==> config.mk <==
export PLATFORM = ihp-sg13g2
export DESIGN_NAME = vga_fb_arbiter
export DESIGN_NICKNAME = d
export VERILOG_FILES = /design/src/rtl/vga_pkg.sv /design/src/rtl/vga_scan_pipe.sv /design/src/rtl/vga_fb_arbiter.sv
export SDC_FILE = /design/constraint.sdc
export NUM_CORES = 1
export LEC_CHECK = 0
export ABC_AREA = 0
export BUFFER_PORTS_ARGS = -buffer_cell sg13g2_buf_2
export CAP_MARGIN = 10
export CORE_MARGIN = 20
export CORE_UTILIZATION = 50
export CTS_CLUSTER_SIZE = 8
export DETAILED_ROUTE_END_ITERATION = 8
export HOLD_SLACK_MARGIN = 0.03
export PLACE_DENSITY = 0.79
export SYNTH_ARGS = -nofsm -noshare
export SYNTH_HDL_FRONTEND = slang
export SYNTH_SLANG_ARGS = --single-unit
==> constraint.sdc <==
create_clock -name clk -period 1.2 [get_ports clk]
set_input_delay 0 -clock clk [delete_from_list [all_inputs] [get_ports clk]]
set_output_delay 0 -clock clk [all_outputs]
set_load 0.1 [all_outputs]
==> src/rtl/vga_pkg.sv <==
// Shared definitions for the VGA framebuffer path.
//   - 640x480@60 timing constants (pixels, porches, sync widths, totals)
//   - framebuffer geometry: FB_WIDTH x FB_HEIGHT, upscaled by 2^SCALE_LOG2
//   - RGB444 field widths and packed colour type
//   - arbiter FSM state encoding
//   - helper computing a row-major framebuffer index
package vga_pkg;

    // 640x480 @ 60 Hz, 25 MHz pixel clock
    localparam int H_ACTIVE = 640;
    localparam int H_FRONT  = 16;
    localparam int H_SYNC   = 96;
    localparam int H_BACK   = 48;
    localparam int H_TOTAL  = H_ACTIVE + H_FRONT + H_SYNC + H_BACK;
    localparam int V_ACTIVE = 480;
    localparam int V_FRONT  = 10;
    localparam int V_SYNC   = 2;
    localparam int V_BACK   = 33;
    localparam int V_TOTAL  = V_ACTIVE + V_FRONT + V_SYNC + V_BACK;

    // Framebuffer geometry
    localparam int FB_WIDTH   = 160;
    localparam int FB_HEIGHT  = 120;
    localparam int SCALE_LOG2 = 2;
    localparam int FB_DEPTH   = FB_WIDTH * FB_HEIGHT;

    // RGB444 fields
    localparam int R_BITS   = 4;
    localparam int G_BITS   = 4;
    localparam int B_BITS   = 4;
    localparam int RGB_BITS = R_BITS + G_BITS + B_BITS;

    typedef struct packed {
        logic [R_BITS-1:0] r;
        logic [G_BITS-1:0] g;
        logic [B_BITS-1:0] b;
    } rgb444_t;

    // Arbiter state: IDLE serves the writer, CLEAR owns all non-scan cycles
    typedef enum logic {
        ARB_IDLE  = 1'b0,
        ARB_CLEAR = 1'b1
    } arb_state_e;

    // Row-major framebuffer index, 32-bit so callers truncate explicitly
    function automatic logic [31:0] fb_index(input logic [31:0] col,
                                             input logic [31:0] row,
                                             input int          width);
        return row * 32'(width) + col;
    endfunction

endpackage

==> src/rtl/vga_scan_pipe.sv <==
// Scanout pipeline: aligns RAM read data with the delayed sync signals.
// Colour and syncs appear exactly two cycles after the x/y/sync inputs.
//
// Ports:
//   clk, rst          pixel clock, synchronous active-high reset
//   scan_slot_i       this cycle issues a framebuffer read
//   video_active_i    sync generator's active-video flag
//   hsync_i, vsync_i  active-low syncs from the sync generator
//   rdata_i           RAM read data (valid the cycle after a scan slot)
//   hsync_o, vsync_o  syncs delayed by two registers
//   colour_o          registered RGB444 colour, 0 outside active video
module vga_scan_pipe
    import vga_pkg::*;
(
    input  logic                clk,
    input  logic                rst,
    input  logic                scan_slot_i,
    input  logic                video_active_i,
    input  logic                hsync_i,
    input  logic                vsync_i,
    input  logic [RGB_BITS-1:0] rdata_i,
    output logic                hsync_o,
    output logic                vsync_o,
    output rgb444_t             colour_o
);

    logic          slot_q;
    logic          active_q;
    logic [1:0]    hsync_q;
    logic [1:0]    vsync_q;
    rgb444_t       pix_hold_q, pix_hold_d;
    rgb444_t       colour_q, colour_d;

    // The RAM answers one cycle after the slot, so the capture is qualified
    // by the delayed slot flag. Using the bypass value (pix_hold_d) in the
    // colour stage keeps the total latency at two cycles; the colour
    // register doubles as the second delay stage of video_active.
    always_comb begin
        pix_hold_d = pix_hold_q;
        if (slot_q) begin
            pix_hold_d = rgb444_t'(rdata_i);
        end
        colour_d = '0;
        if (active_q) begin
            colour_d = pix_hold_d;
        end
    end

    always_ff @(posedge clk) begin
        if (rst) begin
            slot_q     <= 1'b0;
            active_q   <= 1'b0;
            hsync_q    <= 2'b11;
            vsync_q    <= 2'b11;
            pix_hold_q <= '0;
            colour_q   <= '0;
        end else begin
            slot_q     <= scan_slot_i;
            active_q   <= video_active_i;
            hsync_q    <= {hsync_q[0], hsync_i};
            vsync_q    <= {vsync_q[0], vsync_i};
            pix_hold_q <= pix_hold_d;
            colour_q   <= colour_d;
        end
    end

    assign hsync_o  = hsync_q[1];
    assign vsync_o  = vsync_q[1];
    assign colour_o = colour_q;

endmodule

==> src/rtl/vga_fb_arbiter.sv <==
// Framebuffer RAM arbiter between display scanout, a hardware clear engine
// and a drawing-engine write port. Strict priority: scan > clear > writer.
// Scan slots fall on every 2^SCALE_LOG2-th active pixel and are never
// delayed; every other cycle goes to the clear (while running) or writer.
//
// Handshake: wr_ready is a pure function of the scan slot and FSM state
// (never of wr_valid); a request is consumed on any cycle where
// wr_valid && wr_ready. Out-of-range coordinates are consumed without a
// RAM access.
//
// Ports:
//   clk, rst                     pixel clock, synchronous active-high reset
//   video_active_in, x_loc, y_loc, hsync_in, vsync_in   sync generator
//   hsync_out, vsync_out, red, green, blue              to the pins
//   wr_valid, wr_ready, wr_x, wr_y, wr_data             writer port
//   clear_req, clear_color, clear_busy                  clear control
//   mem_en, mem_we, mem_addr, mem_wdata, mem_rdata      single-port RAM
//   dbg_state                    current arbiter state
module vga_fb_arbiter
    import vga_pkg::*;
#(
    parameter int FB_WIDTH   = vga_pkg::FB_WIDTH,
    parameter int FB_HEIGHT  = vga_pkg::FB_HEIGHT,
    parameter int SCALE_LOG2 = vga_pkg::SCALE_LOG2,
    parameter int X_BITS     = 10,
    parameter int Y_BITS     = 10,
    parameter int ADDR_BITS  = 15
) (
    input  logic                 clk,
    input  logic                 rst,
    input  logic                 video_active_in,
    input  logic [X_BITS-1:0]    x_loc,
    input  logic [Y_BITS-1:0]    y_loc,
    input  logic                 hsync_in,
    input  logic                 vsync_in,
    output logic                 hsync_out,
    output logic                 vsync_out,
    output logic [3:0]           red,
    output logic [3:0]           green,
    output logic [3:0]           blue,
    input  logic                 wr_valid,
    output logic                 wr_ready,
    input  logic [7:0]           wr_x,
    input  logic [6:0]           wr_y,
    input  logic [11:0]          wr_data,
    input  logic                 clear_req,
    input  logic [11:0]          clear_color,
    output logic                 clear_busy,
    output logic                 mem_en,
    output logic                 mem_we,
    output logic [ADDR_BITS-1:0] mem_addr,
    output logic [11:0]          mem_wdata,
    input  logic [11:0]          mem_rdata,
    output arb_state_e           dbg_state
);

    localparam int                   DEPTH     = FB_WIDTH * FB_HEIGHT;
    localparam logic [ADDR_BITS-1:0] LAST_ADDR = ADDR_BITS'(DEPTH - 1);

    arb_state_e           state_q, state_d;
    logic [ADDR_BITS-1:0] clr_addr_q, clr_addr_d;
    logic [11:0]          clr_color_q, clr_color_d;

    logic                 scan_slot;
    logic [ADDR_BITS-1:0] scan_addr;
    logic [ADDR_BITS-1:0] wr_addr;
    logic                 wr_in_range;
    rgb444_t              colour;

    // One read per upscaled pixel: the first screen column of each group
    assign scan_slot = video_active_in && (x_loc[SCALE_LOG2-1:0] == '0);

    // Constant multiplies; synthesis reduces these to shift-adds
    assign scan_addr = ADDR_BITS'(fb_index(32'(x_loc) >> SCALE_LOG2,
                                           32'(y_loc) >> SCALE_LOG2,
                                           FB_WIDTH));
    assign wr_addr   = ADDR_BITS'(fb_index(32'(wr_x), 32'(wr_y), FB_WIDTH));

    assign wr_in_range = (32'(wr_x) < 32'(FB_WIDTH)) &&
                         (32'(wr_y) < 32'(FB_HEIGHT));

    always_comb begin
        state_d     = state_q;
        clr_addr_d  = clr_addr_q;
        clr_color_d = clr_color_q;
        mem_en      = 1'b0;
        mem_we      = 1'b0;
        mem_addr    = '0;
        mem_wdata   = '0;
        wr_ready    = !scan_slot && (state_q == ARB_IDLE);

        // RAM port mux in strict priority order
        if (scan_slot) begin
            mem_en   = 1'b1;
            mem_addr = scan_addr;
        end else if (state_q == ARB_CLEAR) begin
            mem_en    = 1'b1;
            mem_we    = 1'b1;
            mem_addr  = clr_addr_q;
            mem_wdata = clr_color_q;
        end else if (wr_valid && wr_in_range) begin
            // Reaching here implies wr_ready; out-of-range requests are
            // still consumed by the handshake but touch no RAM.
            mem_en    = 1'b1;
            mem_we    = 1'b1;
            mem_addr  = wr_addr;
            mem_wdata = wr_data;
        end

        case (state_q)
            ARB_IDLE: begin
                if (clear_req) begin
                    state_d     = ARB_CLEAR;
                    clr_addr_d  = '0;
                    clr_color_d = clear_color;
                end
            end
            ARB_CLEAR: begin
                // Advance only on cycles where the clear actually wrote
                if (!scan_slot) begin
                    if (clr_addr_q == LAST_ADDR) begin
                        state_d = ARB_IDLE;
                    end else begin
                        clr_addr_d = clr_addr_q + ADDR_BITS'(1);
                    end
                end
            end
            default: state_d = ARB_IDLE;
        endcase

        // No RAM access of any kind in a reset cycle
        if (rst) begin
            mem_en = 1'b0;
            mem_we = 1'b0;
        end
    end

    always_ff @(posedge clk) begin
        if (rst) begin
            state_q     <= ARB_IDLE;
            clr_addr_q  <= '0;
            clr_color_q <= '0;
        end else begin
            state_q     <= state_d;
            clr_addr_q  <= clr_addr_d;
            clr_color_q <= clr_color_d;
        end
    end

    assign clear_busy = (state_q == ARB_CLEAR);
    assign dbg_state  = state_q;

    vga_scan_pipe u_scan_pipe (
        .clk            (clk),
        .rst            (rst),
        .scan_slot_i    (scan_slot),
        .video_active_i (video_active_in),
        .hsync_i        (hsync_in),
        .vsync_i        (vsync_in),
        .rdata_i        (mem_rdata),
        .hsync_o        (hsync_out),
        .vsync_o        (vsync_out),
        .colour_o       (colour)
    );

    assign red   = colour.r;
    assign green = colour.g;
    assign blue  = colour.b;

endmodule

==> results of run 1 <==
==> metal layers <==
layer	part of all wire	up-vias
Metal1	-	2625
Metal2	0.52	2545
Metal3	0.37	423
Metal4	0.11	15
Metal5	0.0014	-
==> cell families (layout without fill, tap and decap cells) <==
| logic type | count (synthesis) | in the layout |
|---|---|---|
| compound gates | 153 | 153 |
| mux | 3 | 3 |
| xor+xnor | 45 | 45 |
| other cells | 1 | 58 |
| flops | 58 | 58 |
| simple gates | 234 | 234 |
| buf+inv | 91 | 365 |
==> stage by stage <==
stage | total power, mW | util
after global routing | 6.08 | 0.818
after global placement | 4.03 | 0.710
final | 5.89 | 0.818
after CTS | 5.79 | 0.794
after floorplan | 3.53 | -
after detailed placement | 4.06 | 0.710
==> cells in the final DEF, fill, tap and decap left out, types with 3 or more instances in the layout <==
| cell | netlist | layout |
|---|---|---|
| buf_2 | 17 | 111 |
| buf_1 | 24 | 109 |
| nand2_1 | 71 | 66 |
| tiehi | 1 | 58 |
| dfrbpq_1 | 58 | 54 |
| o21ai_1 | 53 | 53 |
| a21oi_1 | 46 | 43 |
| dlygate4sd3_1 | 0 | 37 |
| nor2_1 | 37 | 33 |
| a22oi_1 | 31 | 31 |
| xnor2_1 | 30 | 30 |
| buf_8 | 10 | 30 |
| buf_16 | 0 | 29 |
| and2_1 | 28 | 25 |
| inv_1 | 31 | 24 |
| nand3_1 | 17 | 17 |
| nand2b_1 | 18 | 17 |
| xor2_1 | 15 | 15 |
| inv_2 | 1 | 13 |
| nor3_1 | 16 | 12 |
| nand4_1 | 11 | 11 |
| buf_4 | 8 | 11 |
| or2_1 | 10 | 10 |
| a221oi_1 | 10 | 10 |
| a21o_1 | 10 | 10 |
| nor2b_1 | 10 | 8 |
| nor3_2 | 1 | 5 |
| nand2_2 | 0 | 5 |
| a21oi_2 | 2 | 5 |
| nor2_2 | 1 | 5 |
| nor2b_2 | 2 | 4 |
| nor4_2 | 3 | 4 |
| dfrbpq_2 | 0 | 4 |
| and2_2 | 0 | 3 |
| mux2_1 | 3 | 3 |
==> timing repair <==
item / 4_1_cts / 5_1_grt
endpoints found under the setup margin: 30 / 50
endpoints found under the hold margin: 44 / 0
resized for setup: 31 / 48
setup buffers: 14 / 21
pin swaps: 23 / 44
hold buffers: 37 / 0
==> cell type report <==
cell class                      instances  area share
Inverter                               32      0.0163
Multi-Input combinational cell        435       0.352
Sequential cell                        58       0.228
Clock buffer                           17      0.0314
Timing Repair Buffer                  310       0.336
Clock inverter                          6     0.00261
Tie cell                               58      0.0337
==> critical path, stage by stage, from the launching register on <==
cell      delay, ns
dfrbpq_2       0.21
buf_4          0.09
nor3_2         0.13
buf_1          0.13
and4_1         0.18
a22oi_1        0.11
o21ai_1        0.07
buf_2          0.12
buf_16         0.09
==> report_power, final <==
part | internal (mW) | switching (mW) | total (mW)
registers | 2.66 | 0.0168 | 2.68
logic | 0.724 | 0.859 | 1.58
clock network | 1.02 | 0.615 | 1.63
==> registers in the layout, indices dropped and copies added (netlist names), 2 cells and up <==
name,flops
clr_color_q,12
clr_addr_q,15
u_scan_pipe.hsync_q,2
u_scan_pipe.colour_o,12
u_scan_pipe.vsync_q,2
u_scan_pipe.pix_hold_q,12
==> worst max-delay path by stage <==
stage | to | cells after the start | start | slack, ns
after floorplan | mem_addr[14] | 8 | y_loc[3] | -0.34
after detailed placement | mem_addr[13] | 10 | wr_y[1] | -0.09
after CTS | mem_addr[10] | 6 | clear_busy | -0.11
final | mem_addr[14] | 8 | clear_busy | -0.24
after global placement | mem_addr[13] | 11 | y_loc[5] | -0.04
after global routing | mem_addr[14] | 8 | clear_busy | -0.32
==> results_dict.tcl, run 1 <==
set metrics [dict create \
    wl_metal2_um 12700 \
    synth_top_cell_by_area "dfrbpq_1" \
    grt_antenna_before_repair 0 \
    critical_path_required_ns 1.20 \
    synthTopCellsByArea "dfrbpq_1, nand2_1, o21ai_1" \
    place.gp.congestion 0.572 \
    wirelength_um 24400 \
    hold_path_depth 4 \
    drc 0 \
    maxCapViolations 0 \
    drtIter0Drc 488 \
    dpl.hpwl_um 15800 \
    cts_tree "built" \
    ir_worst_vdd_mv 23.6 \
    boundaryPins 124 \
    synth-seq-area-share 0.355 \
    dr_total_vias 5608 \
    synth_seq_cells 58 \
    yosys.area.top_type_share 0.355 \
    grt-ovfl-total 0 \
    grt_pass1_vias 5220 \
    dp.cells 822 \
    die-height_um 166 \
    grt_pass1_wl_um 34600 \
    wl_metal3_um 8960 \
    fp.dieW_um 166 \
    h-tree-depth 4 \
    slew_headroom 0.890 \
    powerDensity_nw_per_um2 472 \
    drive_gt1_frac 0.254 \
    final_nets 990 \
    setup_tns_ns -4.64 \
    yosys-top-cells-count "nand2_1, dfrbpq_1, o21ai_1" \
    grt_use_metal2 0.293 \
    start_util 0.524 \
    failed_checks "max-fanout violations, negative setup slack" \
    synth_compound_area_frac 0.194 \
    whs_endpoint "clear_busy" \
    synth-xor-area-share 0.0817 \
    numPortBuffers 121 \
    grt_max_degree 17 \
    placed_area_um2 10800 \
    grt_use_total 0.106 \
    regArea_um2 2850 \
    core_um2 15300 \
    antenna_left 0 \
    r2r.worst_path.cells 7 \
    metal3_usage 0.142 \
    p_leak_nw 317 \
    synth_most_common_cell "nand2_1" \
    die_area_um2 27700 \
    startpoint_type "flop" \
    crit_fanout 4 \
    rsz0062_at_grt "true" \
    syn_area_um2 8000 \
    final_hold_viol_count 0 \
    synth.distinct_cells 36 \
    firstDrtPassIters 5 \
    ys_warn_count 1 \
    synth_comb_area_leader "simple AND/OR/NAND/NOR gates" \
    synth.avg_cell_area_um2 13.7 \
    drv_fanout 1 \
    timing.fmax_mhz 695 \
    r2r-end "clr_addr_q[7]" \
    syn2layout_area_growth_pct 56.2 \
    synthSimpleGateAreaFrac 0.254 \
    synth_mux_area_frac 0.00681 \
    synthCells 585 \
    metal4_length_um 2670 \
    place_ws_ns -0.0904 \
    nWellTaps 0 \
    worstSkewPairLatency_ns 0.33 \
    ys.flop_type "dfrbpq_1" \
    metal4_usage 0.00890 \
    r2r-start "clr_addr_q[11]" \
    cts_made_buffers 17 \
    finalInstanceArea_um2 12500 \
    cts_sinks 58 \
    whs_ns 0.143 \
    worstSetupPathType "reg2out" \
    finalMaxSlewViolations 0 \
    rows 32 \
    multi_input_area_um2 4400 \
    setup_slack_ns -0.239 \
    clock_tree.buffer_depth 2 \
    finalSetupViolations 42 \
    status "complete, but fails checks" \
    n_antenna_cell 0 \
    crit_arrival_ns 1.44 \
    cp-end-kind "primary output" \
    grt-busiest-layer "Metal2" \
    min_path_type "in2reg" \
    wl_per_cell_um 26.6 \
    reg2reg_slack_ns -0.11 \
    period_share 1.20 \
    fillers 532 \
    viasPerCell 6.12 \
    min_period_ns 1.44 \
    cts-root-buf "buf_4" \
    clkTransAtPathRegs_ns 0.03 \
    stdcell_count 916 \
    hp-start "video_active_in" \
    skew_ns 0.00473 \
    worst_pin_slew_ns 0.276 \
]
No activity file was read; power rests on OpenSTA's default activity.
==> inputs of run 2 (changes only) <==
--- a/config.mk
+++ b/config.mk
@@ -6,14 +6,15 @@
 export NUM_CORES = 1
 export LEC_CHECK = 0
 export ABC_AREA = 0
+export ABC_CLOCK_PERIOD_IN_PS = 1200
 export BUFFER_PORTS_ARGS = -buffer_cell sg13g2_buf_2
 export CAP_MARGIN = 10
-export CORE_MARGIN = 20
 export CORE_UTILIZATION = 50
 export CTS_CLUSTER_SIZE = 8
 export DETAILED_ROUTE_END_ITERATION = 8
 export HOLD_SLACK_MARGIN = 0.03
 export PLACE_DENSITY = 0.79
+export RECOVER_POWER = 100
 export SYNTH_ARGS = -nofsm -noshare
 export SYNTH_HDL_FRONTEND = slang
 export SYNTH_SLANG_ARGS = --single-unit
==> run 2 against run 1 <==
  * The run still ends with max-fanout violations, negative setup slack unresolved
  * Hold slack better by 0.087 ns
  * Critical path type is now in2out
  * Global-route usage is 1.5 points higher
  * Maximum frequency is 4.6% higher
==> results_dict.tcl, run 2 (same netlist as run 1, synthesis figures left out) <==
set metrics [dict create \
    grt-ovfl-total 0 \
    crit_start "y_loc[3]" \
    startpoint_type "input port" \
    grt_max_degree 17 \
    wl_metal2_um 13200 \
    maxCapViolations 0 \
    cts_sinks 58 \
    min_path_type "in2reg" \
    drive_gt1_frac 0.231 \
    ir_worst_vdd_mv 14.0 \
    final_cell_mix "buf_1, buf_2, nand2_1" \
    place_ws_ns -0.153 \
    syn2layout_area_growth_pct 59.4 \
    die-height_um 161 \
    placed_area_um2 10700 \
    rsz0062_at_grt "true" \
    place.gp.congestion 0.531 \
    clock_tree.buffer_depth 2 \
    powerDensity_nw_per_um2 474 \
    rows 33 \
    status "complete, but fails checks" \
    wirelength_um 26000 \
    die_area_um2 26100 \
    worstSetupPathType "in2out" \
    numPortBuffers 121 \
    fin_util 0.813 \
    cts_tree "built" \
    final_common_cell "buf_1" \
    p_leak_nw 330 \
    crit_fanout 6 \
    crit_chain "buf_16, buf_1, and2_1, a21oi_1, nor3_1, o21ai_1, buf_2, buf_1, o21ai_1, nand3b_1, nand2_2, buf_16" \
    nWellTaps 0 \
    fp.dieW_um 161 \
    r2r.worst_path.cells 8 \
    max_stage_delay_ns 0.19 \
    grt_antenna_before_repair 0 \
    failed_checks "max-fanout violations, negative setup slack" \
    grt_pass1_vias 5228 \
    firstDrtPassIters 5 \
    boundaryPins 124 \
    r2r-end "clr_addr_q[2]" \
    finalInstanceArea_um2 12700 \
    grt_use_total 0.122 \
    clkTransAtPathRegs_ns 0.03 \
    regMostFlops "clr_addr_q" \
    reg2reg_slack_ns -0.16 \
    drtIter0Drc 525 \
    h-tree-depth 4 \
    slew_headroom 0.827 \
    largest_reg_flops 15 \
    stdcell_count 943 \
    drc 0 \
    period_share 1.15 \
    dr_total_vias 5917 \
    worst_pin_slew_ns 0.435 \
    wl_per_cell_um 27.6 \
    final_hold_viol_count 0 \
    finalSetupViolations 42 \
    power_mw 6.05 \
    cts-root-buf "buf_4" \
    worstSkewPairLatency_ns 0.33 \
    cp-end-kind "primary output" \
    start_util 0.510 \
    cts_made_buffers 17 \
    cpMaxStageDelayCell "o21ai_1" \
    r2r-start "clr_addr_q[10]" \
    min_period_ns 1.38 \
    core_um2 15700 \
    viasPerCell 6.27 \
    critical_path_required_ns 1.20 \
    n_antenna_cell 0 \
    crit_arrival_ns 1.38 \
    dp.cells 835 \
    timing.fmax_mhz 727 \
    dpl.hpwl_um 16000 \
    finalMaxSlewViolations 0 \
    crit_path_end "mem_addr[12]" \
    skew_ns 0.00656 \
    antenna_left 0 \
    setup_slack_ns -0.176 \
    grt_pass1_wl_um 36400 \
    wl_metal3_um 9530 \
    drv_fanout 1 \
    final_nets 1008 \
    metal4_length_um 3280 \
]
run 2: changes by cell type in the layout (fill, tap and decap cells not counted), sizes merged:
cell         change
dlygate4sd3      -7
buf             +34
run 2: layout make-up:
| type | instances | area (µm²) |
|---|---|---|
| Sequential cell | 58 | 2850 |
| Tie cell | 58 | 421 |
| Inverter | 32 | 201 |
| Clock buffer | 26 | 457 |
| Clock inverter | 6 | 32.7 |
| Timing Repair Buffer | 328 | 4370 |
| Multi-Input combinational cell | 435 | 4410 |
| Fill cell | 562 | 2940 |
run 2: report_power, final:
| part | internal [mW] | switching [mW] | total [mW] |
|---|---|---|---|
| logic | 0.744 | 0.885 | 1.63 |
| clock network | 1.10 | 0.637 | 1.74 |
| registers | 2.66 | 0.0187 | 2.68 |
run 2: timing repair:
action | CTS | global route
pin swaps | 54 | 48
hold endpoints to repair | 42 | 0
setup endpoints to repair | 33 | 49
setup buffers | 27 | 24
hold buffers | 30 | 0
gates resized for setup | 69 | 41
run 2: worst min-delay path by stage:
stage / start / end / slack [ns] / depth (start not counted)
after floorplan: video_active_in / u_scan_pipe.active_q / 0.1 / 2
after global placement: rst / clr_addr_q[0] / 0.16 / 2
after detailed placement: rst / clr_addr_q[0] / 0.16 / 2
after CTS: x_loc[1] / clear_busy / 0.14 / 5
after global routing: vsync_in / u_scan_pipe.vsync_q[0] / 0.22 / 3
final: vsync_in / u_scan_pipe.vsync_q[0] / 0.23 / 3
run 2: worst max-delay path, delay by kind of cell:
kind | cells | cell delay [ns]
simple gates | 4 | 0.51
buf+inv | 5 | 0.44
compound gates | 3 | 0.43
run 2: stage by stage:
| step | setup TNS, ns | hold WS [ns] |
|---|---|---|
| after global placement | -0.307 | 0.161 |
| final | -3.55 | 0.229 |
| after floorplan | -2.45 | 0.0965 |
| after CTS | -0.739 | 0.138 |
| after global routing | -6.67 | 0.224 |
| after detailed placement | -0.850 | 0.163 |
run 2: routing by layer:
metal | global-route usage | part of all wire
Metal3 | 0.159 | 0.37
Metal4 | 0.0152 | 0.13
Metal5 | 0 | 0
Metal2 | 0.335 | 0.51
